Note: the PDK is modified. The flow below ran on IHP SG13G2 with a modified .lib file, in which the cells' delays, pin capacitances and power were randomly rescaled. The results are therefore not those of the original IHP SG13G2. The other PDK files (.lef, .gds, wire RC) are unchanged.

<file path="src/rtl/lf_fir_sequencer.sv">
// Purpose : low-band FIR sequencer. It walks a TAPS-long window of the LF sample queue and the coefficient ROM, accumulating sample*coeff products.
// Latency : dout_vld is asserted TAPS+3 cycles after the accepted smpl_tick; busy covers the TAPS+2 cycles in between.
// Backpres: none. A tick that arrives while busy is dropped and sets the sticky overrun flag.
// Ports   : clk/rst (sync, active-high); smpl_tick/seq_valid/base_ptr start a pass;
//           rd_en/rd_addr/rdata form the queue read port; coeff_addr/coeff form the ROM port;
//           dout/dout_vld carry the result strobe; busy and overrun report status.
module lf_fir_sequencer #(
    parameter int TAPS   = 1021,
    parameter int ADDR_W = 10,
    parameter int DW     = 16,
    parameter int CW     = 16,
    parameter int ACC_W  = 42
) (
    input  logic              clk,
    input  logic              rst,
    input  logic              smpl_tick,
    input  logic              seq_valid,
    input  logic [ADDR_W-1:0] base_ptr,
    output logic              rd_en,
    output logic [ADDR_W-1:0] rd_addr,
    input  logic [DW-1:0]     rdata,
    output logic [ADDR_W-1:0] coeff_addr,
    input  logic [CW-1:0]     coeff,
    output logic [DW-1:0]     dout,
    output logic              dout_vld,
    output logic              busy,
    output logic              overrun
);

    typedef enum logic [1:0] {IDLE, RUN, DRAIN, OUT} state_t;

    localparam logic [ADDR_W-1:0] LAST_TAP = ADDR_W'(TAPS - 1);
    localparam logic signed [ACC_W-1:0] SAT_MAX = {{(ACC_W-DW+1){1'b0}}, {(DW-1){1'b1}}};
    localparam logic signed [ACC_W-1:0] SAT_MIN = {{(ACC_W-DW+1){1'b1}}, {(DW-1){1'b0}}};

    state_t                    state_q;
    logic                      rd_en_q;
    logic [ADDR_W-1:0]         rd_addr_q;
    logic [ADDR_W-1:0]         coeff_addr_q;   // doubles as the tap index k
    logic                      rd_vld_q;       // rdata/coeff hold a product this cycle
    logic                      first_q;        // next product loads instead of adds
    logic signed [ACC_W-1:0]   acc_q;
    logic [DW-1:0]             dout_q;
    logic                      dout_vld_q;
    logic                      busy_q;
    logic                      overrun_q;

    logic signed [DW+CW-1:0]   smp_ext;
    logic signed [DW+CW-1:0]   cof_ext;
    logic signed [DW+CW-1:0]   prod;
    logic signed [ACC_W-1:0]   prod_ext;
    logic signed [ACC_W-1:0]   acc_d;
    logic signed [ACC_W-1:0]   shifted;
    logic [DW-1:0]             sat_d;

    always_comb begin
        // Operands are widened to the full product width so the multiply is exact.
        smp_ext  = {{CW{rdata[DW-1]}}, rdata};
        cof_ext  = {{DW{coeff[CW-1]}}, coeff};
        prod     = smp_ext * cof_ext;
        prod_ext = {{(ACC_W-DW-CW){prod[DW+CW-1]}}, prod};

        acc_d = acc_q;
        if (rd_vld_q) begin
            acc_d = first_q ? prod_ext : (acc_q + prod_ext);
        end

        // Remove the Q1.15 coefficient scaling, then clamp to the sample range.
        shifted = acc_q >>> (CW - 1);
        sat_d   = shifted[DW-1:0];
        if (shifted > SAT_MAX) begin
            sat_d = {1'b0, {(DW-1){1'b1}}};
        end else if (shifted < SAT_MIN) begin
            sat_d = {1'b1, {(DW-1){1'b0}}};
        end
    end

    always_ff @(posedge clk) begin
        if (rst) begin
            state_q      <= IDLE;
            rd_en_q      <= 1'b0;
            rd_addr_q    <= '0;
            coeff_addr_q <= '0;
            rd_vld_q     <= 1'b0;
            first_q      <= 1'b0;
            acc_q        <= '0;
            dout_q       <= '0;
            dout_vld_q   <= 1'b0;
            busy_q       <= 1'b0;
            overrun_q    <= 1'b0;
        end else begin
            dout_vld_q <= 1'b0;
            rd_vld_q   <= rd_en_q;
            acc_q      <= acc_d;
            if (rd_vld_q) begin
                first_q <= 1'b0;
            end
            if (smpl_tick && busy_q) begin
                overrun_q <= 1'b1;
            end

            case (state_q)
                IDLE: begin
                    if (smpl_tick && seq_valid) begin
                        state_q      <= RUN;
                        rd_en_q      <= 1'b1;
                        rd_addr_q    <= base_ptr;
                        coeff_addr_q <= '0;
                        busy_q       <= 1'b1;
                        first_q      <= 1'b1;
                    end
                end
                RUN: begin
                    if (coeff_addr_q == LAST_TAP) begin
                        state_q <= DRAIN;
                        rd_en_q <= 1'b0;
                    end else begin
                        // The address wraps naturally at the ADDR_W boundary.
                        rd_addr_q    <= rd_addr_q + ADDR_W'(1);
                        coeff_addr_q <= coeff_addr_q + ADDR_W'(1);
                    end
                end
                DRAIN: begin
                    state_q <= OUT;
                end
                OUT: begin
                    dout_q     <= sat_d;
                    dout_vld_q <= 1'b1;
                    busy_q     <= 1'b0;
                    state_q    <= IDLE;
                end
                default: state_q <= IDLE;
            endcase
        end
    end

    assign rd_en      = rd_en_q;
    assign rd_addr    = rd_addr_q;
    assign coeff_addr = coeff_addr_q;
    assign dout       = dout_q;
    assign dout_vld   = dout_vld_q;
    assign busy       = busy_q;
    assign overrun    = overrun_q;

endmodule
</file>
<file path="config.mk">
export PLATFORM = ihp-sg13g2
export DESIGN_NAME = lf_fir_sequencer
export DESIGN_NICKNAME = d
export VERILOG_FILES = /design/src/rtl/lf_fir_sequencer.sv
export SDC_FILE = /design/constraint.sdc
export NUM_CORES = 1
export LEC_CHECK = 0
export ABC_CLOCK_PERIOD_IN_PS = 9700
export BUFFER_PORTS_ARGS = -buffer_cell sg13g2_buf_2
export CAP_MARGIN = 20
export CORE_MARGIN = 20
export CORE_UTILIZATION = 42
export DETAILED_ROUTE_END_ITERATION = 10
export LIB_FILES = /design/modified/sg13g2_stdcell_typ_1p20V_25C.lib
export PLACE_DENSITY = 0.53
export SYNTH_ARGS = -nofsm -noshare
export SYNTH_HDL_FRONTEND = slang
export SYNTH_SLANG_ARGS = --single-unit
</file>
<file path="constraint.sdc">
create_clock -name clk -period 9.7 [get_ports clk]
set_input_delay 1.94 -clock clk [delete_from_list [all_inputs] [get_ports clk]]
set_output_delay 1.94 -clock clk [all_outputs]
set_load 0.02 [all_outputs]
</file>
<file path="ihp-sg13g2_excerpts/config.mk">
# From ihp-sg13g2/config.mk (excerpt)
# The design's config.mk overrides what is set with ?=.
export DONT_USE_CELLS += \
sg13g2_lgcp_1 \
sg13g2_sighold \
sg13g2_slgcp_1 \
sg13g2_dfrbp_2
export MIN_ROUTING_LAYER    ?= Metal2
export MAX_ROUTING_LAYER    ?= Metal5
</file>
<file path="ihp-sg13g2_excerpts/tech.lef">
# From ihp-sg13g2/lef/sg13g2_tech.lef (excerpt)
LAYER Metal2
  TYPE ROUTING ;
  DIRECTION VERTICAL ;
  PITCH 0.48 ;
  WIDTH 0.20 ;
END Metal2
LAYER Metal3
  TYPE ROUTING ;
  DIRECTION HORIZONTAL ;
  PITCH 0.42 ;
  WIDTH 0.20 ;
END Metal3
LAYER Metal4
  TYPE ROUTING ;
  DIRECTION VERTICAL ;
  PITCH 0.48 ;
  WIDTH 0.20 ;
END Metal4
LAYER Metal5
  TYPE ROUTING ;
  DIRECTION HORIZONTAL ;
  PITCH 0.42 ;
  WIDTH 0.20 ;
END Metal5
# From ihp-sg13g2/lef/sg13g2_stdcell.lef (excerpt)
SITE CoreSite
  CLASS CORE ;
  SIZE 0.48 BY 3.78 ;
END CoreSite
</file>
<file path="ihp-sg13g2_excerpts/setRC.tcl">
# From ihp-sg13g2/setRC.tcl (excerpt)
# kohm/um and pF/um, for estimates until the routed wires are extracted.
set_layer_rc -layer Metal2 -resistance 2.53519E-03 -capacitance 1.69121E-04
set_layer_rc -layer Metal3 -resistance 1.54329E-03 -capacitance 1.82832E-04
set_layer_rc -layer Metal4 -resistance 6.31424E-04 -capacitance 1.66454E-04
set_layer_rc -layer Metal5 -resistance 6.84051E-04 -capacitance 8.57431E-05
set_wire_rc -signal -resistance 2.07259E-03 -capacitance 1.73072E-04
set_wire_rc -clock -resistance 2.48603E-03 -capacitance 1.44812E-04
</file>
<file path="ihp-sg13g2_excerpts/modified/cells.lib">
/* modified .lib (not the original values) */
/* An excerpt, not the whole library; the values are the modified ones that the flow read. Cells:
   for some kinds of gate, the type with the most total area after synthesis of run 1. It also
   covers part of the worst setup path after layout of run 1. Some of that path's arcs have their
   delay table, with only the index points near the path's slews and loads. Of an arc's conditions,
   only those that set its delay on the path are kept. Further tables are examples, with their first
   few index points only. Other cells, attributes and tables are omitted. */
/* /design/modified/sg13g2_stdcell_typ_1p20V_25C.lib (modified) */
library (sg13g2_stdcell_typ_1p20V_25C) {
  delay_model : table_lookup;
  capacitive_load_unit (1,pf);
  leakage_power_unit : "1pW";
  time_unit : "1ns";
  voltage_unit : "1V";
  nom_voltage : 1.2;
  power_lut_template (POWER_7x7ds1) {
    variable_1 : input_transition_time;
    variable_2 : total_output_net_capacitance;
  }
  lu_table_template (TIMING_DELAY_7x7ds1) {
    variable_1 : input_net_transition;
    variable_2 : total_output_net_capacitance;
  }
  power_lut_template (passive_POWER_7x1ds1) {
    variable_1 : input_transition_time;
  }
  cell (sg13g2_a21oi_1) {
    area : 9.072;
    cell_leakage_power : 104.174;
    pin (Y) {
      direction : "output";
      function : "!((A1*A2)+B1)";
    }
    pin (A1) {
      direction : "input";
      capacitance : 0.00443046;
    }
    pin (A2) {
      direction : "input";
      capacitance : 0.00448275;
    }
    pin (B1) {
      direction : "input";
      capacitance : 0.00423109;
    }
  }
  cell (sg13g2_a21oi_2) {
    area : 14.5152;
    pin (Y) {
      direction : "output";
      function : "!((A1*A2)+B1)";
      timing () {
        related_pin : "A2";
        timing_sense : negative_unate;
        timing_type : combinational;
        cell_fall (TIMING_DELAY_7x7ds1) {
          index_1 ("0.0186, 0.0966, 0.174, 0.3294");
          index_2 ("0.001, 0.0468, 0.078");
          values ( \
            "0.0285076, 0.0965475, 0.141445", \
            "0.0480903, 0.122718, 0.167973", \
            "0.0606456, 0.145306, 0.192433", \
            "0.077903, 0.182609, 0.235203" \
          );
        }
      }
    }
    pin (A1) {
      direction : "input";
      capacitance : 0.00854517;
    }
    pin (A2) {
      direction : "input";
      capacitance : 0.00893801;
    }
    pin (B1) {
      direction : "input";
      capacitance : 0.00829096;
    }
  }
  cell (sg13g2_and2_1) {
    area : 9.072;
    cell_leakage_power : 116.969;
    pin (X) {
      direction : "output";
      function : "(A*B)";
    }
    pin (A) {
      direction : "input";
      capacitance : 0.00302565;
    }
    pin (B) {
      direction : "input";
      capacitance : 0.00301798;
    }
  }
  cell (sg13g2_and2_2) {
    area : 10.8864;
    pin (X) {
      direction : "output";
      function : "(A*B)";
      timing () {
        related_pin : "A";
        timing_sense : positive_unate;
        timing_type : combinational;
        cell_rise (TIMING_DELAY_7x7ds1) {
          index_1 ("0.174, 0.3294, 0.6408");
          index_2 ("0.001, 0.0468, 0.078");
          values ( \
            "0.10835, 0.168779, 0.201868", \
            "0.136837, 0.200145, 0.232888", \
            "0.176407, 0.246287, 0.279135" \
          );
        }
      }
    }
    pin (A) {
      direction : "input";
      capacitance : 0.00302098;
    }
    pin (B) {
      direction : "input";
      capacitance : 0.00303833;
    }
  }
  cell (sg13g2_buf_1) {
    area : 7.2576;
    cell_leakage_power : 67.2934;
    pin (X) {
      direction : "output";
      function : "A";
    }
    pin (A) {
      direction : "input";
      capacitance : 0.00287451;
    }
  }
  cell (sg13g2_buf_2) {
    area : 9.072;
    pin (X) {
      direction : "output";
      function : "A";
      timing () {
        related_pin : "A";
        timing_sense : positive_unate;
        timing_type : combinational;
        cell_rise (TIMING_DELAY_7x7ds1) {
          index_1 ("0.0186, 0.0966, 0.174");
          index_2 ("0.001, 0.0468, 0.078");
          values ( \
            "0.0409299, 0.0921275, 0.124076", \
            "0.0682611, 0.120248, 0.152161", \
            "0.0859451, 0.139013, 0.170975" \
          );
        }
      }
    }
    pin (A) {
      direction : "input";
      capacitance : 0.00332646;
    }
  }
  cell (sg13g2_dfrbpq_1) {
    area : 48.9888;
    cell_leakage_power : 290.994;
    pin (Q) {
      direction : "output";
      function : "IQ";
      timing () {
        related_pin : "CLK";
        timing_sense : non_unate;
        timing_type : rising_edge;
        cell_rise (TIMING_DELAY_7x7ds1) {
          index_1 ("0.0186, 0.0966, 0.174");
          index_2 ("0.001, 0.0234");
          values ( \
            "0.132865, 0.188323", \
            "0.164801, 0.220747", \
            "0.186619, 0.242462" \
          );
        }
      }
    }
    pin (CLK) {
      direction : "input";
      capacitance : 0.00362828;
      internal_power () {
        rise_power (passive_POWER_7x1ds1) {
          index_1 ("0.0186, 0.0966, 0.174");
          values ( \
            "0.010384, 0.0100209, 0.0100457" \
          );
        }
      }
    }
    pin (D) {
      direction : "input";
      capacitance : 0.0018597;
    }
    pin (RESET_B) {
      direction : "input";
      capacitance : 0.00666352;
    }
    ff (IQ,IQN) {
      clear : "RESET_B'";
      clocked_on : "CLK";
      next_state : "D";
    }
  }
  cell (sg13g2_inv_1) {
    area : 5.4432;
    cell_leakage_power : 48.5125;
    pin (Y) {
      direction : "output";
      function : "!(A)";
      timing () {
        related_pin : "A";
        timing_sense : negative_unate;
        timing_type : combinational;
        cell_rise (TIMING_DELAY_7x7ds1) {
          index_1 ("0.0186, 0.0966, 0.174");
          index_2 ("0.001, 0.0234");
          values ( \
            "0.0197421, 0.081501", \
            "0.0382401, 0.122284", \
            "0.0474809, 0.154589" \
          );
        }
      }
    }
    pin (A) {
      direction : "input";
      capacitance : 0.00349829;
    }
  }
  cell (sg13g2_mux2_1) {
    area : 18.144;
    cell_leakage_power : 238.949;
    pin (X) {
      direction : "output";
      function : "(!S*A0)+(S*A1)";
      timing () {
        related_pin : "A0";
        timing_sense : positive_unate;
        timing_type : combinational;
        cell_rise (TIMING_DELAY_7x7ds1) {
          index_1 ("0.0186, 0.0966, 0.174");
          index_2 ("0.001, 0.0234");
          values ( \
            "0.0614324, 0.116346", \
            "0.0890472, 0.144219", \
            "0.107839, 0.163705" \
          );
        }
      }
    }
    pin (A0) {
      direction : "input";
      capacitance : 0.00283616;
    }
    pin (A1) {
      direction : "input";
      capacitance : 0.0029423;
    }
    pin (S) {
      direction : "input";
      capacitance : 0.00515132;
    }
  }
  cell (sg13g2_nand2_1) {
    area : 7.2576;
    cell_leakage_power : 40.6228;
    pin (Y) {
      direction : "output";
      function : "!(A*B)";
      timing () {
        related_pin : "B";
        timing_sense : negative_unate;
        timing_type : combinational;
        cell_fall (TIMING_DELAY_7x7ds1) {
          index_1 ("0.0186, 0.0966, 0.174");
          index_2 ("0.001, 0.0234, 0.039");
          values ( \
            "0.0255945, 0.0935678, 0.140057", \
            "0.0435769, 0.120494, 0.167555", \
            "0.053999, 0.143342, 0.192721" \
          );
        }
      }
      internal_power () {
        related_pin : "B";
        rise_power (POWER_7x7ds1) {
          index_1 ("0.0186, 0.0966");
          index_2 ("0.001, 0.0234");
          values ( \
            "0.00143861, 0.00154742", \
            "0.00132611, 0.00144703" \
          );
        }
      }
    }
    pin (A) {
      direction : "input";
      capacitance : 0.00294365;
    }
    pin (B) {
      direction : "input";
      capacitance : 0.00303768;
    }
  }
  cell (sg13g2_nor2_1) {
    area : 7.2576;
    cell_leakage_power : 52.2418;
    pin (Y) {
      direction : "output";
      function : "!(A+B)";
    }
    pin (A) {
      direction : "input";
      capacitance : 0.00304068;
    }
    pin (B) {
      direction : "input";
      capacitance : 0.00291906;
    }
  }
  cell (sg13g2_nor4_2) {
    area : 21.7728;
    pin (Y) {
      direction : "output";
      function : "!(A+B+C+D)";
      timing () {
        related_pin : "B";
        timing_sense : negative_unate;
        timing_type : combinational;
        cell_rise (TIMING_DELAY_7x7ds1) {
          index_1 ("0.0186, 0.0966, 0.174");
          index_2 ("0.001, 0.0468, 0.078");
          values ( \
            "0.142579, 0.51082, 0.758069", \
            "0.176574, 0.546597, 0.79434", \
            "0.198701, 0.57505, 0.823317" \
          );
        }
      }
    }
    pin (A) {
      direction : "input";
      capacitance : 0.00575888;
    }
    pin (B) {
      direction : "input";
      capacitance : 0.00571716;
    }
    pin (C) {
      direction : "input";
      capacitance : 0.00567206;
    }
    pin (D) {
      direction : "input";
      capacitance : 0.00553397;
    }
  }
  cell (sg13g2_o21ai_1) {
    area : 9.072;
    cell_leakage_power : 124.107;
    pin (Y) {
      direction : "output";
      function : "!((A1+A2)*B1)";
      timing () {
        related_pin : "A2";
        timing_sense : negative_unate;
        timing_type : combinational;
        cell_rise (TIMING_DELAY_7x7ds1) {
          index_1 ("0.0186, 0.0966");
          index_2 ("0.001, 0.0234, 0.039, 0.0648, 0.108");
          values ( \
            "0.0678412, 0.250982, 0.375534, 0.581285, 0.924815", \
            "0.101961, 0.292311, 0.417271, 0.623159, 0.967479" \
          );
        }
      }
    }
    pin (A1) {
      direction : "input";
      capacitance : 0.003911;
    }
    pin (A2) {
      direction : "input";
      capacitance : 0.0038751;
    }
    pin (B1) {
      direction : "input";
      capacitance : 0.00372317;
    }
  }
  cell (sg13g2_or2_1) {
    area : 9.072;
    cell_leakage_power : 68.937;
    pin (X) {
      direction : "output";
      function : "(A+B)";
      timing () {
        related_pin : "A";
        timing_sense : positive_unate;
        timing_type : combinational;
        cell_rise (TIMING_DELAY_7x7ds1) {
          index_1 ("0.0186, 0.0966, 0.174");
          index_2 ("0.001, 0.0234, 0.039");
          values ( \
            "0.0529847, 0.115001, 0.155828", \
            "0.0879186, 0.150426, 0.191303", \
            "0.110447, 0.173772, 0.21461" \
          );
        }
      }
    }
    pin (A) {
      direction : "input";
      capacitance : 0.00325875;
    }
    pin (B) {
      direction : "input";
      capacitance : 0.0030322;
    }
  }
  cell (sg13g2_tiehi) {
    area : 7.2576;
    cell_leakage_power : 58.6468;
    pin (L_HI) {
      direction : "output";
      function : "1";
    }
  }
  cell (sg13g2_xnor2_1) {
    area : 14.5152;
    cell_leakage_power : 171.395;
    pin (Y) {
      direction : "output";
      function : "!(A^B)";
      timing () {
        related_pin : "A";
        timing_sense : positive_unate;
        timing_type : combinational;
        when : "B";
        cell_rise (TIMING_DELAY_7x7ds1) {
          index_1 ("0.0966, 0.174, 0.3294");
          index_2 ("0.001, 0.0234, 0.039");
          values ( \
            "0.0779325, 0.129655, 0.162259", \
            "0.0938287, 0.146384, 0.179114", \
            "0.116804, 0.17102, 0.203767" \
          );
        }
      }
      timing () {
        related_pin : "A";
        timing_sense : non_unate;
        timing_type : combinational;
        cell_rise (TIMING_DELAY_7x7ds1) {
          index_1 ("0.0966, 0.174, 0.3294");
          index_2 ("0.001, 0.0234, 0.039");
          values ( \
            "0.0614534, 0.163937, 0.231659", \
            "0.0742854, 0.184775, 0.253082", \
            "0.09141, 0.221634, 0.294328" \
          );
        }
      }
      internal_power () {
        related_pin : "B";
        rise_power (POWER_7x7ds1) {
          index_1 ("0.0186, 0.0966");
          index_2 ("0.001, 0.0234");
          values ( \
            "0.0105797, 0.0105357", \
            "0.0101312, 0.0103409" \
          );
        }
      }
    }
    pin (A) {
      direction : "input";
      capacitance : 0.00680237;
    }
    pin (B) {
      direction : "input";
      capacitance : 0.00615686;
    }
  }
}
</file>
(results with the modified .lib)
# Yosys cells after proc, flatten, opt, wreduce, memory -nomap -nowiden
# Cells that the tools add are included.
[word_totals] reg_bits=86 inputBits=46 output_inout_bits=40 elab_cells=53
[classes] n_addsub=3 multipliers=1 magnitude_cmp=2 n_eq_ne=7 muxes=20 reduce_logical=9
[ops] operator="adder 42 x 32 -> 42 bit" n=1
[ops] operator="2-to-1 mux 42 bit" n=1
[ops] operator="2-to-1 mux 10 bit" n=4
[ops] operator="one-hot mux 10 bit (2 select lines)" n=2
[ops] operator="multiplier 16 x 16 -> 32 bit" n=1
[ops] operator="2-to-1 mux 16 bit" n=2
[ops] operator="greater-than comparator 27 x 16 -> 1 bit, second input constant" n=1
[ops] operator="< comparator 27 x 16 -> 1 bit, second input constant" n=1
[ops] operator="adder 10 x 1 -> 10 bit, second input constant" n=2
[ops] operator="equality test 10 bit, second input constant" n=1
[ops] operator="one-hot mux 2 bit (4 select lines)" n=1
[ops] operator="2-to-1 mux 1 bit" n=6
[ops] operator="inequality test 2 bit, second input constant" n=3
[ops] operator="AND reduction 3 bit" n=2
[ops] operator="equality test 2 bit, second input constant" n=2
[ops] operator="2-to-1 mux 2 bit" n=2
[ops] operator="one-hot mux 1 bit (2 select lines)" n=2
[ops] operator="AND reduction 2 bit" n=2
[ops] operator="nonzero test 2 bit" n=2
[ops] operator="equality test 2 x 1 -> 1 bit, second input constant" n=1
[ops] operator="logical AND 1 bit" n=2
[ops] operator="zero test 2 bit" n=1

# Depth between registers and ports, before layout
# Gate-level depths: netlist of run 1.
[logic_depth] word_depth=3 mapped_depth=49 depth_no_buf=37

# Worst setup path after synthesis of run 1
# No wires, ideal clock.
[synth_timing] path_type="input -> register" startpoint="input port rdata[2]" endpoint="register acc_q[36]" setup_time_ns=0.124 arrival_time_ns=6.798 required_ns=9.576 slack_ns=2.778 cell_stages=45 n_path_buf=8 cell_sequence="buf_8 > buf_8 > buf_4 > nand2_1 > xnor2_1 > xnor2_1 > nor2_1 > nor2b_1 > xnor2_1 > xor2_1 > nor2_1 > a221oi_1 > and3_1 > buf_4 > a21oi_2 > o21ai_1 > nand3_1 > xnor2_1 > [... 9 more ...] > o21ai_1 > a22oi_1 > o21ai_1 > buf_4 > a21oi_1 > o21ai_1 > a21oi_2 > o21ai_1 > a22oi_1 > o21ai_1 > a21oi_2 > o21ai_1 > buf_4 > and2_2 > buf_8 > a21o_2 > a21oi_2 > nor4_2"
[synth_via] elab_chain_cells=3
[synth_lines] element="start: declaration" line_no="21" source="input logic [DW-1:0] rdata,"
[synth_lines] element="multiplier 16 x 16 -> 32 bit *" line_no="60" source="prod = smp_ext * cof_ext;"
[synth_lines] element="adder 42 x 32 -> 42 bit" line_no="65" source="acc_d = first_q ? prod_ext : (acc_q + prod_ext);"
[synth_lines] element="2-to-1 mux 42 bit *" line_no="65"
[synth_lines] element="end signal: assignment" line_no="86" source="acc_q <= '0;"
[synth_lines] element="end signal: assignment" line_no="94" source="acc_q <= acc_d;"
[synth_lines] element="end: declaration" line_no="42" source="logic signed [ACC_W-1:0] acc_q;"
# Every way passes the cells marked *; elsewhere a longest branch is shown, timed or not.
# A chain may end at the register's enable or synchronous reset.

# Worst setup path in the final report of run 1
# Ends and elaborated chain as after synthesis.

# Cells and area after synthesis of run 1, for the excerpt's cell types
[synth_cells_by_type] cell_type="xnor2_1" n=411 total_area_um2=5965.7
[synth_cells_by_type] cell_type="dfrbpq_1" n=86 total_area_um2=4213.0
[synth_cells_by_type] cell_type="nand2_1" n=531 total_area_um2=3853.8
[synth_cells_by_type] cell_type="o21ai_1" n=384 total_area_um2=3483.6
[synth_cells_by_type] cell_type="nor2_1" n=302 total_area_um2=2191.8
[synth_cells_by_type] cell_type="a21oi_1" n=208 total_area_um2=1887.0
[synth_cells_by_type] cell_type="buf_1" n=226 total_area_um2=1640.2
[synth_cells_by_type] cell_type="mux2_1" n=59 total_area_um2=1070.5
[synth_cells_by_type] cell_type="and2_1" n=104 total_area_um2=943.5
[synth_cells_by_type] cell_type="inv_1" n=141 total_area_um2=767.5
[synth_cells_by_type] cell_type="or2_1" n=75 total_area_um2=680.4
[synth_cells_by_type] cell_type="buf_2" n=33 total_area_um2=299.4
[synth_cells_by_type] cell_type="a21oi_2" n=9 total_area_um2=130.6
[synth_cells_by_type] cell_type="nor4_2" n=6 total_area_um2=130.6
[synth_cells_by_type] cell_type="and2_2" n=1 total_area_um2=10.9
[synth_cells_by_type] cell_type="tiehi" n=1 total_area_um2=7.3
[synth_cells_by_type] cell_type="types not in the excerpt (25)" n=850 total_area_um2=10131.0
[synth_cells_by_type] cell_type="total" n=3427 total_area_um2=37406.8

# Cell delays on the worst setup path of the routed design of run 1
# Loads are pin plus wire capacitance. Wire resistance can move a delay away from a plain table lookup.
[layout_launch] path_type="input -> register" input_arrival_ns=1.9400
[layout_arcs] cell_type="buf_2" arc="A -> X" edges="rise -> rise" input_wire_delay_ns=0.0000 in_slew_ns=0.0001 output_load_pF=0.0097 cell_delay_ns=0.0441 out_arrival_ns=1.9842
[layout_arcs] cell_type="buf_1" arc="A -> X" edges="rise -> rise" input_wire_delay_ns=0.0001 in_slew_ns=0.0219 output_load_pF=0.0440 cell_delay_ns=0.1266 out_arrival_ns=2.1108
[layout_arcs] cell_type="buf_1" arc="A -> X" edges="rise -> rise" input_wire_delay_ns=0.0004 in_slew_ns=0.1345 output_load_pF=0.0338 cell_delay_ns=0.1374 out_arrival_ns=2.2486
[layout_arcs] cell_type="buf_1" arc="A -> X" edges="rise -> rise" input_wire_delay_ns=0.0007 in_slew_ns=0.1048 output_load_pF=0.0462 cell_delay_ns=0.1566 out_arrival_ns=2.4059
[layout_arcs] cell_type="buf_1" arc="A -> X" edges="rise -> rise" input_wire_delay_ns=0.0012 in_slew_ns=0.1410 output_load_pF=0.0429 cell_delay_ns=0.1570 out_arrival_ns=2.5641
[layout_arcs] cell_type="nand2_1" arc="B -> Y" edges="rise -> fall" input_wire_delay_ns=0.0003 in_slew_ns=0.1313 output_load_pF=0.0118 cell_delay_ns=0.0881 out_arrival_ns=2.6525
[layout_arcs] cell_type="o21ai_1" arc="A2 -> Y" edges="fall -> rise" input_wire_delay_ns=0.0001 in_slew_ns=0.0716 output_load_pF=0.0235 cell_delay_ns=0.2800 out_arrival_ns=2.9325
[layout_arcs] cell_type="xnor2_1" arc="A -> Y" edges="rise -> rise" input_wire_delay_ns=0.0003 in_slew_ns=0.2982 output_load_pF=0.0073 cell_delay_ns=0.1273 out_arrival_ns=3.0601
[layout_arcs] cell_type="xnor2_1" arc="B -> Y" edges="rise -> rise" input_wire_delay_ns=0.0001 in_slew_ns=0.0866 output_load_pF=0.0182 cell_delay_ns=0.1342 out_arrival_ns=3.1944
[layout_arcs] cell_type="xnor2_1" arc="A -> Y" edges="rise -> rise" input_wire_delay_ns=0.0003 in_slew_ns=0.1383 output_load_pF=0.0153 cell_delay_ns=0.1364 out_arrival_ns=3.3311
[layout_arcs] cell_type="xnor2_1" arc="B -> Y" edges="rise -> rise" input_wire_delay_ns=0.0002 in_slew_ns=0.1179 output_load_pF=0.0189 cell_delay_ns=0.1474 out_arrival_ns=3.4787
[layout_arcs] cell_type="nor2_2" arc="A -> Y" edges="rise -> fall" input_wire_delay_ns=0.0002 in_slew_ns=0.1416 output_load_pF=0.0142 cell_delay_ns=0.1168 out_arrival_ns=3.5956
[layout_arcs] cell_type="[... 17 more ...]"
[layout_arcs] cell_type="nor2_2" arc="B -> Y" edges="rise -> fall" input_wire_delay_ns=0.0004 in_slew_ns=0.3200 output_load_pF=0.0074 cell_delay_ns=0.1140 out_arrival_ns=6.5822
[layout_arcs] cell_type="o21ai_1" arc="A2 -> Y" edges="fall -> rise" input_wire_delay_ns=0.0001 in_slew_ns=0.0866 output_load_pF=0.0236 cell_delay_ns=0.2884 out_arrival_ns=6.8707
[layout_arcs] cell_type="a21oi_2" arc="A2 -> Y" edges="rise -> fall" input_wire_delay_ns=0.0002 in_slew_ns=0.2991 output_load_pF=0.0185 cell_delay_ns=0.1130 out_arrival_ns=6.9839
[layout_arcs] cell_type="o21ai_1" arc="A2 -> Y" edges="fall -> rise" input_wire_delay_ns=0.0002 in_slew_ns=0.0711 output_load_pF=0.0056 cell_delay_ns=0.1292 out_arrival_ns=7.1132
[layout_arcs] cell_type="a22oi_1" arc="A2 -> Y" edges="rise -> fall" input_wire_delay_ns=0.0000 in_slew_ns=0.1106 output_load_pF=0.0125 cell_delay_ns=0.0949 out_arrival_ns=7.2081
[layout_arcs] cell_type="o21ai_1" arc="A2 -> Y" edges="fall -> rise" input_wire_delay_ns=0.0001 in_slew_ns=0.0709 output_load_pF=0.0177 cell_delay_ns=0.2307 out_arrival_ns=7.4390
[layout_arcs] cell_type="a21oi_2" arc="A2 -> Y" edges="rise -> fall" input_wire_delay_ns=0.0002 in_slew_ns=0.2369 output_load_pF=0.0140 cell_delay_ns=0.0938 out_arrival_ns=7.5330
[layout_arcs] cell_type="o21ai_1" arc="A2 -> Y" edges="fall -> rise" input_wire_delay_ns=0.0002 in_slew_ns=0.0571 output_load_pF=0.0415 cell_delay_ns=0.4156 out_arrival_ns=7.9488
[layout_arcs] cell_type="and2_2" arc="A -> X" edges="rise -> rise" input_wire_delay_ns=0.0006 in_slew_ns=0.4994 output_load_pF=0.0274 cell_delay_ns=0.1968 out_arrival_ns=8.1462
[layout_arcs] cell_type="a21o_2" arc="A2 -> X" edges="rise -> rise" input_wire_delay_ns=0.0004 in_slew_ns=0.0630 output_load_pF=0.0105 cell_delay_ns=0.0879 out_arrival_ns=8.2345
[layout_arcs] cell_type="a21oi_2" arc="A2 -> Y" edges="rise -> fall" input_wire_delay_ns=0.0001 in_slew_ns=0.0304 output_load_pF=0.0064 cell_delay_ns=0.0396 out_arrival_ns=8.2742
[layout_arcs] cell_type="nor4_2" arc="B -> Y" edges="fall -> rise" input_wire_delay_ns=0.0000 in_slew_ns=0.0303 output_load_pF=0.0027 cell_delay_ns=0.1612 out_arrival_ns=8.4354
[layout_path_end] arrival_time_ns=8.4354 required_ns=9.7412 slack_ns=1.3057

(results with the modified .lib)
==> impl_metrics.csv, run 1 <==
group,metric,value,unit
logic_synthesis,synth_cells,3427,
timing,drv_slew,0,
logic_synthesis,postSynth.topFlopCell,"sg13g2_dfrbpq_1",
cells_and_area,post_layout_nonfiller_instances,3519,
routing,detail_route.iter0.violations,1060,
setup_path,crit_type,"in2reg",
routing,drc_violations,0,
logic_synthesis,synth_area,37410,um2
clock_tree,cts.htree.levels,4,
placed_design,gpl.final_weighted_congestion,0.5060,
floorplan,row_count,78,
min_path,holdCritPathClass,"reg2reg",
routing,routed_wire_length_per_instance,22.94,um
logic_synthesis,synth.avg_cell_area,10.92,um2
floorplan,die_h,338.5,um
placed_design,portbufs,85,
clock_tree,cts_inserted_buffers,17,
setup_path,path_max_fanout,8,
routing,drt_pass1_iterations,5,
global_routing,grt_antenna_before_repair,0,
clock_tree,cts_sinks,86,
timing,finalSetupViolCount,0,
global_routing,grt-ovfl-total,0,
min_path,holdCritStartpoint,"dout[13]",
setup_path,setup.worst_path.start_class,"input pin",
status,status,"finished, violations left",
routing,vias,22000,
floorplan,taps,0,
clock_tree,cts_root_buffer,"sg13g2_buf_16",
setup_path,worst_reg_to_reg_setup_slack,3.56,ns
logic_synthesis,yosys_warnings,1,
timing,least_margin_pin_slew,0.5472,ns
clock_tree,clkSlewWorstSetupHoldPaths,0.02,ns
cells_and_area,area_growth_syn_to_layout,2.444,%
timing,period_share,86.54,%
routing,postRouteWirelength,80740,um
cells_and_area,antenna-diode-count,0,
setup_path,cp_slowest_cell,"sg13g2_o21ai_1",
setup_path,arrival,8.44,ns
timing,worst_hold_slack_across_all_endpoints,0.2485,ns
setup_path,sort_of_element_at_the_end_of_the_critical_path,"register",
floorplan,placeableCoreArea,87890,um2
global_routing,globalRouteTotalUtil,8.981,%
setup_path,count_of_buffering_cells_on_the_critical_path_with_inverters_included,5,
placed_design,place.detailed.hpwl,68520,um
timing,drv_fanout,1,
timing,clock.fmax,119.1,MHz
setup_path,cpPeakStageDelay,0.42,ns
routing,ant_nets,0,
floorplan,start_util,42.57,%
timing,slew_margin_rel,78.18,%
setup_path,cp_data_required_time,9.74,ns
clock_tree,cts_tree,"built",
cells_and_area,design.final.nets,3557,
flow_run,maxCapViolations,0,
floorplan,floorplan.io_pins,86,
logic_synthesis,synthXorXnorAreaFrac,21.26,%
floorplan,dieArea,114500,um2
setup_path,reg2regPathDepth,36,
setup_path,most_common_cell_on_crit_path,"sg13g2_o21ai_1",
global_routing,first_global_vias,20990,
timing,final.min_clock_period,8.394,ns
clock_tree,cts-hold-fix-buffers,0,
placed_design,dpl.cell_count,3492,
timing,hold_viol_final,0,
logic_synthesis,synth_compound_area_share,22.48,%
cells_and_area,drive_above_1_share,4.234,%
setup_path,rr_endpoint,"acc_q[36]",
clock_tree,resized_gates_after_cts,0,
setup_path,cp-startpoint,"rdata[2]",
routing,post_dr_vias_cell,6.251,
logic_synthesis,synth_comb_area_leader,"simple AND/OR/NAND/NOR gates",
timing,rsz0062_at_grt,"false",
min_path,min_to,"dout[13]",
logic_synthesis,yosysUniqueCellTypes,41,
clock_tree,cts_max_path_buffers,2,
floorplan,chipWidth,338.5,um
setup_path,reg2reg_from,"acc_q[1]",
global_routing,grt_start_max_net_pins,17,
global_routing,wire_length_of_the_first_global_routing_pass,129100,um
min_path,holdPathStages,2,
logic_synthesis,muxShareOfSynthArea,2.964,%
logic_synthesis,synth-simple-area-share,32.64,%
logic_synthesis,sequential_area_share_after_synthesis,11.26,%
timing,fin_worst_skew,0.008548,ns
setup_path,critPathTopFamily,"compound AO/OA/AOI/OAI gates",
clock_tree,post-cts-setup-buffer-count,0,
logic_synthesis,synth.ff_latch_count,86,
clock_tree,insertion_delay,0.17,ns
timing,tns,0,ns
status,violations,"fanout limit",
==> final cells by class <==
class / instances / area, um2
flip-flops and latches: 86 / 4213
fillers: 5749 / 49560
inverters: 144 / 789.3
multi-input cells: 2896 / 29690
clock buffers: 17 / 771.1
clock inverters: 10 / 54.43
repair buffers: 280 / 2186
tie cells: 86 / 624.2
==> routing by layer <==
metal / track usage, % / routed length [um]
Metal2: 22.03 / 41780
Metal3: 14.31 / 35660
Metal4: 0.3857 / 3287
Metal5: 0 / 14
==> logic make-up (layout without fill, tap and decap cells) <==
kind of cell / Yosys count / in the layout
multiplexers: 60 / 60
flip-flops: 86 / 86
other: 1 / 86
buffers and inverters: 444 / 451
AND/OR/NAND/NOR: 1447 / 1447
AO/OA/AOI/OAI: 841 / 841
XOR/XNOR: 548 / 548
==> worst max-delay path by stage <==
stage                           end  cells past startpoint
after floorplan           acc_q[36]                     45
after global placement    acc_q[36]                     41
after detailed placement  acc_q[36]                     41
after CTS                 acc_q[36]                     41
after global routing      acc_q[36]                     41
final                     acc_q[36]                     41
==> Yosys cell counts (9+ instances only) <==
library cell     instances  area share [%]
sg13g2_buf_1           226             4.4
sg13g2_nor3_1           43             1.0
sg13g2_a221oi_1         38             1.5
sg13g2_xnor2_1         411              16
sg13g2_inv_1           141             2.1
sg13g2_nor2b_1          46             1.1
sg13g2_a21oi_1         208             5.0
sg13g2_nand3_1          77             1.9
sg13g2_buf_8            13            0.82
sg13g2_nor2_2           11            0.32
sg13g2_nor4_1            9            0.26
sg13g2_xor2_1          137             5.3
sg13g2_a21o_1           88             3.0
sg13g2_and2_1          104             2.5
sg13g2_nand2b_1         90             2.2
sg13g2_or2_1            75             1.8
sg13g2_nand2_1         531              10
sg13g2_dfrbpq_1         86              11
sg13g2_and3_1           28            0.95
sg13g2_or3_1            15            0.51
sg13g2_buf_2            33            0.80
sg13g2_a21oi_2           9            0.35
sg13g2_nand4_1          57             1.7
sg13g2_o21ai_1         384             9.3
sg13g2_a22oi_1         113             3.3
sg13g2_mux2_1           59             2.9
sg13g2_nor2_1          302             5.9
sg13g2_buf_4            26             1.0
sg13g2_nand3b_1         25            0.85
==> through the flow <==
stage | worst slack, ns | utilization, % | cell area [um2]
final | 1.306 | 43.61 | 38330
after global routing | 0.5580 | 43.61 | 38330
after CTS | 1.372 | 43.61 | 38330
after detailed placement | 1.200 | 42.67 | 37500
after global placement | 1.370 | 42.67 | 37500
after floorplan | 2.778 | - | 38030
==> registers in the layout, indices dropped and copies added (netlist names), 2 cells and up <==
register / cells
dout: 16
state_q: 2
coeff_addr: 10
acc_q: 42
rd_addr: 10
==> tightest hold or removal path, delay by kind of cell (launching register included) <==
kind            cells  cell delay, ns
compound gates      1            0.04
flops               1            0.15
simple gates        1            0.03
==> layout by cell type (no fill, tap or decap), types with 75 or more instances in the layout <==
cell type,instances
sg13g2_buf_2,85
sg13g2_a22oi_1,113
sg13g2_a21oi_1,208
sg13g2_buf_1,195
sg13g2_tiehi,86
sg13g2_xnor2_1,411
sg13g2_inv_1,151
sg13g2_xor2_1,137
sg13g2_and2_1,104
sg13g2_a21o_1,88
sg13g2_nand3_1,77
sg13g2_or2_1,75
sg13g2_nand2_1,531
sg13g2_nand2b_1,90
sg13g2_o21ai_1,384
sg13g2_nor2_1,302
sg13g2_dfrbpq_1,86
Power of run 1 is not shown: default switching activity piles up to over one toggle a cycle in this logic, so the estimate is an artifact.
==> run 2, diff against run 1 <==
--- a/config.mk
+++ b/config.mk
@@ -5,6 +5,7 @@
 export SDC_FILE = /design/constraint.sdc
 export NUM_CORES = 1
 export LEC_CHECK = 0
+export ABC_AREA = 1
 export ABC_CLOCK_PERIOD_IN_PS = 9700
 export BUFFER_PORTS_ARGS = -buffer_cell sg13g2_buf_2
 export CAP_MARGIN = 20
@@ -13,6 +14,7 @@
 export DETAILED_ROUTE_END_ITERATION = 10
 export LIB_FILES = /design/modified/sg13g2_stdcell_typ_1p20V_25C.lib
 export PLACE_DENSITY = 0.53
+export SLEW_MARGIN = 30
 export SYNTH_ARGS = -nofsm -noshare
 export SYNTH_HDL_FRONTEND = slang
 export SYNTH_SLANG_ARGS = --single-unit
(results with the modified .lib)
==> run 2 against run 1 <==
Die area down 14%. Hold slack about the same. Global-route usage down 0.72 points. Fmax up 47%. Critical endpoint is now acc_q[38]. Clock skew down 0.0026 ns. Sequential share of layout area up 1.8 points. Setup slack better by 2.7 ns. Final area down 14%. Sequential cell count unchanged. The run still ends with fanout limit unresolved. Highest routed layer is now Metal4. First-iteration DRC count down 43%. Utilization up 1.2 points. Synthesized cell count down 15%.
==> impl_metrics.csv, run 2 <==
group,metric,value,unit
routing,detail_route.iter0.violations,608,
cells_and_area,design.final.nets,3144,
routing,ant_nets,0,
setup_path,arrival,5.82,ns
clock_tree,cts_max_path_buffers,2,
timing,drv_fanout,1,
placed_design,place.detailed.hpwl,54140,um
logic_synthesis,synth_top_cells_by_area,"sg13g2_nand2_1 (15%), sg13g2_xnor2_1 (14%), sg13g2_dfrbpq_1 (13%), sg13g2_xor2_1 (9.6%), sg13g2_a21oi_1 (7.0%)",
timing,least_margin_pin_slew,0.6316,ns
logic_synthesis,synth_most_common_cell,"sg13g2_nand2_1",
timing,slew_margin_rel,74.81,%
timing,period_share,58.70,%
timing,hold_viol_final,0,
floorplan,start_util,42.95,%
setup_path,count_of_buffering_cells_on_the_critical_path_with_inverters_included,7,
timing,fin_worst_skew,0.005906,ns
routing,route.layer.metal2.wl,33820,um
setup_path,most_common_cell_on_crit_path,"sg13g2_nand2_2",
floorplan,taps,0,
routing,drt_pass1_iterations,4,
setup_path,reg2reg_from,"acc_q[1]",
setup_path,sort_of_element_at_the_end_of_the_critical_path,"register",
clock_tree,resized_gates_after_cts,0,
clock_tree,cts_tree,"built",
placed_design,gpl.final_weighted_congestion,0.4716,
cells_and_area,register_ranked_first_by_flip_flop_count,"acc_q",
placed_design,portbufs,85,
clock_tree,cts_sinks,86,
setup_path,worst_reg_to_reg_setup_slack,6.47,ns
cells_and_area,drive_above_1_share,8.628,%
timing,finalSetupViolCount,0,
setup_path,cp_data_required_time,9.83,ns
cells_and_area,most-common-layout-cells,"sg13g2_nand2_1 (635), sg13g2_xnor2_1 (315), sg13g2_inv_1 (306), sg13g2_a21oi_1 (244), sg13g2_nand3_1 (228)",
timing,clock.fmax,175.6,MHz
min_path,holdPathStages,2,
floorplan,dieArea,98760,um2
setup_path,cpPeakStageDelay,0.18,ns
clock_tree,cts.htree.levels,4,
floorplan,die_h,314.3,um
flow_run,maxCapViolations,0,
logic_synthesis,yosys.area.top_type_share,14.59,%
logic_synthesis,postSynth.topFlopCell,"sg13g2_dfrbpq_1",
clock_tree,cts_inserted_buffers,17,
floorplan,placeableCoreArea,73560,um2
setup_path,rr_endpoint,"acc_q[38]",
floorplan,chipWidth,314.3,um
setup_path,cp_slowest_cell,"sg13g2_buf_1",
cells_and_area,area_growth_syn_to_layout,4.371,%
global_routing,first_global_vias,17360,
clock_tree,cts-hold-fix-buffers,0,
timing,drv_slew,0,
cells_and_area,antenna-diode-count,0,
logic_synthesis,synth.ff_latch_count,86,
clock_tree,cts_root_buffer,"sg13g2_buf_8",
global_routing,globalRouteTotalUtil,8.264,%
logic_synthesis,synth_top_cells_by_count,"sg13g2_nand2_1 (635), sg13g2_xnor2_1 (315), sg13g2_inv_1 (296), sg13g2_a21oi_1 (244), sg13g2_nand3_1 (228)",
setup_path,setup.worst_path.start_class,"input pin",
routing,postRouteWirelength,62170,um
status,violations,"fanout limit",
status,status,"finished, violations left",
global_routing,grt-ovfl-total,0,
timing,rsz0062_at_grt,"false",
cells_and_area,final_common_cell,"sg13g2_nand2_1",
logic_synthesis,synth_top_cell_by_area,"sg13g2_nand2_1",
routing,drc_violations,0,
routing,wl_metal4,1090,um
global_routing,grt_antenna_before_repair,0,
cells_and_area,largest_register_ff_count,42,
routing,metal3WireLength,27270,um
logic_synthesis,synth_cells,2914,
global_routing,grt_start_max_net_pins,17,
setup_path,reg2regPathDepth,50,
clock_tree,clkSlewWorstSetupHoldPaths,0.02,ns
setup_path,critical_path_cell_count,59,
logic_synthesis,yosys_warnings,1,
timing,tns,0,ns
logic_synthesis,synth_area,31590,um2
logic_synthesis,synth.avg_cell_area,10.84,um2
clock_tree,post-cts-setup-buffer-count,0,
setup_path,path_max_fanout,8,
routing,vias,17310,
global_routing,wire_length_of_the_first_global_routing_pass,101900,um
floorplan,row_count,71,
min_path,holdCritPathClass,"reg2reg",
clock_tree,insertion_delay,0.24,ns
timing,final.min_clock_period,5.694,ns
setup_path,critPathTopFamily,"simple AND/OR/NAND/NOR gates",
routing,routed_wire_length_per_instance,20.02,um
floorplan,floorplan.io_pins,86,
routing,post_dr_vias_cell,5.574,
logic_synthesis,sequential_area_share_after_synthesis,13.34,%
setup_path,crit_type,"in2reg",
min_path,min_to,"rd_vld_q",
logic_synthesis,yosysUniqueCellTypes,36,
min_path,holdCritStartpoint,"rd_en",
-- run 2: cell types whose count changed in the layout (fill, tap and decap cells not counted), sizes merged, moves of 56 or more --
cell and change:
o21ai -246, nor2 -233, nand2 +202, inv +181, nand3 +151, a22oi -98
xnor2 -96, buf -85, xor2 +72, or2 -69, nand2b +68, mux2 -59
a21o -56
-- run 2: kinds of logic after synthesis --
| group | Yosys count | share of synthesized area (%) |
|---|---|---|
| simple gates | 1404 | 37.49 |
| buf+inv | 440 | 10.93 |
| flops | 86 | 13.34 |
| other cells | 1 | 0.02297 |
| compound gates | 459 | 14.14 |
| xor+xnor | 524 | 24.08 |
-- run 2: tightest hold or removal path: stages (launching register included) --
cell and delay (ns):
sg13g2_dfrbpq_1 0.15, sg13g2_nand2_1 0.04, sg13g2_inv_1 0.03
-- run 2: final cells by class --
type / count / area, um2
Multi-Input combinational cell: 2387 / 23920
Tie cell: 86 / 624.2
Fill cell: 4849 / 40580
Inverter: 325 / 1843
Sequential cell: 86 / 4213
Timing Repair Buffer: 195 / 1569
Clock inverter: 10 / 54.43
Clock buffer: 17 / 749.3
-- run 2: routing by layer --
layer	track usage [%]	share of wire [%]
Metal5	0	0
Metal3	13.50	44
Metal4	0	1.8
Metal2	20.22	54
-- run 2: stage by stage --
step | hold WS, ns | cells | utilization [%] | setup WS, ns | instance area [um2]
2_1_floorplan | 0.2469 | 2999 | - | 4.581 | 32210
5_1_grt | 0.2683 | 3106 | 44.83 | 3.444 | 32970
3_3_place_gp | 0.2424 | 3079 | 43.73 | 3.825 | 32170
3_5_place_dp | 0.2533 | 3079 | 43.73 | 3.761 | 32170
6_report | 0.2489 | 3106 | 44.83 | 4.006 | 32970
4_1_cts | 0.2576 | 3106 | 44.83 | 4.003 | 32970
-- run 2: how the worst max path moves through the flow --
stage	from	end	slack [ns]
floorplan	rdata[3]	acc_q[41]	4.58
global placement	rdata[1]	acc_q[41]	3.83
detailed placement	rdata[1]	acc_q[41]	3.76
CTS	rdata[1]	acc_q[41]	4.00
global route	rdata[1]	acc_q[41]	3.44
finish	rdata[1]	acc_q[38]	4.01
Power of run 2 is left out for the same reason.
==> run 3, diff against run 2 <==
--- a/config.mk
+++ b/config.mk
@@ -6,14 +6,14 @@
 export NUM_CORES = 1
 export LEC_CHECK = 0
 export ABC_AREA = 1
-export ABC_CLOCK_PERIOD_IN_PS = 9700
+export ABC_CLOCK_PERIOD_IN_PS = 4800
 export BUFFER_PORTS_ARGS = -buffer_cell sg13g2_buf_2
 export CAP_MARGIN = 20
 export CORE_MARGIN = 20
 export CORE_UTILIZATION = 42
 export DETAILED_ROUTE_END_ITERATION = 10
 export LIB_FILES = /design/modified/sg13g2_stdcell_typ_1p20V_25C.lib
-export PLACE_DENSITY = 0.53
+export PLACE_DENSITY = 0.55
 export SLEW_MARGIN = 30
 export SYNTH_ARGS = -nofsm -noshare
 export SYNTH_HDL_FRONTEND = slang
==> constraint.sdc (replaced) <==
create_clock -name clk -period 4.8 [get_ports clk]
set_input_delay 0.96 -clock clk [delete_from_list [all_inputs] [get_ports clk]]
set_output_delay 0.96 -clock clk [all_outputs]
set_load 0.02 [all_outputs]
(results with the modified .lib)
==> run 3 against run 2 <==
The run still ends with fanout limit unresolved. Utilization grew 0.63 points. Global-route usage shrank 0.066 points. Non-clock buffer count grew 52. Die area is the same. Final area grew 1.4%. First-iteration DRC count grew 8.6%. Setup slack lost 3.8 ns. Critical path depth shrank 2. Routed wire length grew 0.66%. Critical endpoint is now acc_q[19]. Highest routed layer unchanged.
==> impl_metrics.csv, run 3 (synthesis results as in run 2) <==
group,metric,value,unit
global_routing,grt_antenna_before_repair,0,
floorplan,die_h,314.3,um
placed_design,portbufs,85,
global_routing,wire_length_of_the_first_global_routing_pass,101900,um
placed_design,dpl.cell_count,3090,
clock_tree,cts_inserted_buffers,17,
clock_tree,cts-hold-fix-buffers,0,
floorplan,start_util,42.95,%
flow_run,maxCapViolations,0,
floorplan,chipWidth,314.3,um
routing,drt_pass1_iterations,4,
clock_tree,cts_sinks,86,
cells_and_area,largest_register_ff_count,42,
cells_and_area,register_ranked_first_by_flip_flop_count,"acc_q",
timing,hold_viol_final,0,
status,violations,"fanout limit",
clock_tree,cts_max_path_buffers,2,
routing,wl_metal4,1634,um
placed_design,gpl.final_weighted_congestion,0.4708,
status,status,"finished, violations left",
cells_and_area,most-common-layout-cells,"sg13g2_nand2_1 (634), sg13g2_xnor2_1 (315), sg13g2_inv_1 (305), sg13g2_a21oi_1 (244), sg13g2_nand3_1 (228)",
routing,postRouteWirelength,62580,um
global_routing,first_global_vias,17420,
min_path,holdCritPathClass,"reg2reg",
cells_and_area,utilization,45.46,%
routing,highest_metal_used,"Metal4",
timing,worst_hold_slack_across_all_endpoints,0.2560,ns
routing,post_dr_vias_cell,5.587,
cells_and_area,final_common_cell,"sg13g2_nand2_1",
setup_path,setup.worst_path.start_class,"input pin",
routing,routed_wire_length_per_instance,19.82,um
placed_design,place.detailed.hpwl,53910,um
floorplan,row_count,71,
floorplan,placeableCoreArea,73560,um2
floorplan,floorplan.io_pins,86,
setup_path,crit_type,"in2reg",
clock_tree,cts_root_buffer,"sg13g2_buf_8",
timing,period_share,94.94,%
routing,detail_route.iter0.violations,660,
global_routing,grt_start_max_net_pins,17,
routing,route.layer.metal2.wl,34130,um
floorplan,taps,0,
global_routing,grt-ovfl-total,0,
clock_tree,clkSlewWorstSetupHoldPaths,0.02,ns
timing,clock.fmax,219.4,MHz
cells_and_area,area_growth_syn_to_layout,5.847,%
cells_and_area,nFillCells,4800,
timing,drv_fanout,1,
clock_tree,cts.htree.levels,4,
timing,finalSetupViolCount,0,
timing,tns,0,ns
clock_tree,insertion_delay,0.24,ns
setup_path,path_max_fanout,8,
global_routing,globalRouteTotalUtil,8.197,%
cells_and_area,post_layout_nonfiller_instances,3158,
cells_and_area,antenna-diode-count,0,
routing,ant_nets,0,
setup_path,cpPeakStageDelay,0.16,ns
setup_path,arrival,4.67,ns
timing,least_margin_pin_slew,0.4935,ns
routing,drc_violations,0,
setup_path,cp_data_required_time,4.91,ns
setup_path,most_common_cell_on_crit_path,"sg13g2_buf_1",
floorplan,dieArea,98760,um2
clock_tree,cts_tree,"built",
timing,final.min_clock_period,4.557,ns
setup_path,sort_of_element_at_the_end_of_the_critical_path,"register",
setup_path,cp_slowest_cell,"sg13g2_buf_1",
cells_and_area,drive_above_1_share,9.278,%
timing,rsz0062_at_grt,"true",
timing,drv_slew,0,
routing,vias,17640,
timing,fin_worst_skew,0.009412,ns
cells_and_area,design.final.nets,3196,
routing,metal3WireLength,26820,um
timing,slew_margin_rel,80.32,%
-- run 3: changes by cell type in the layout (fill, tap and decap cells not counted), sizes merged --
cell,delta
buf,+52
-- run 3: repair_timing --
action / 4_1_cts / 5_1_grt
gates resized for setup: 0 / 10
setup buffers: 0 / 41
hold endpoints to repair: 0 / 0
endpoints found under the setup margin: 0 / 7
-- run 3: cell type report --
class / instances / area [um2] / share of cell area [%]
multi-input cells: 2387 / 23930 / 71.57
flip-flops and latches: 86 / 4213 / 12.60
repair buffers: 247 / 2021 / 6.044
inverters: 325 / 1845 / 5.518
clock buffers: 17 / 749.3 / 2.241
tie cells: 86 / 624.2 / 1.867
clock inverters: 10 / 54.43 / 0.1628
-- run 3: final timing paths --
kind / from / end / slack [ns] / cells past startpoint
setup / recovery: coeff[5] / acc_q[19] / 0.24 / 57
hold / removal: rd_en / rd_vld_q / 0.26 / 2
setup reg to reg: acc_q[1] / acc_q[41] / 1.56 / 58
hold reg to reg: rd_en / rd_vld_q / 0.26 / 2
-- run 3: metrics by stage --
stage | instance area (um2) | worst slack, ns
3_3_place_gp | 32290 | 0.1589
6_report | 33440 | 0.2428
3_5_place_dp | 32290 | 0.05582
4_1_cts | 33100 | 0.2858
2_1_floorplan | 32210 | 0.6613
5_1_grt | 33440 | -0.1297
-- run 3: worst max-delay path, delay by kind of cell --
family | cells | cell delay, ns
buffers and inverters | 32 | 1.75
AOI/OAI and AO/OA | 2 | 0.19
and+or+nand+nor | 15 | 0.99
xor gates and xnor gates | 8 | 0.80
-- run 3: routing by layer --
| layer | up-vias | global-route usage [%] |
|---|---|---|
| Metal5 | - | 0 |
| Metal4 | 0 | 0.1122 |
| Metal3 | 280 | 13.19 |
| Metal2 | 7695 | 20.20 |
| Metal1 | 9668 | - |
Power of run 3 is left out for the same reason.
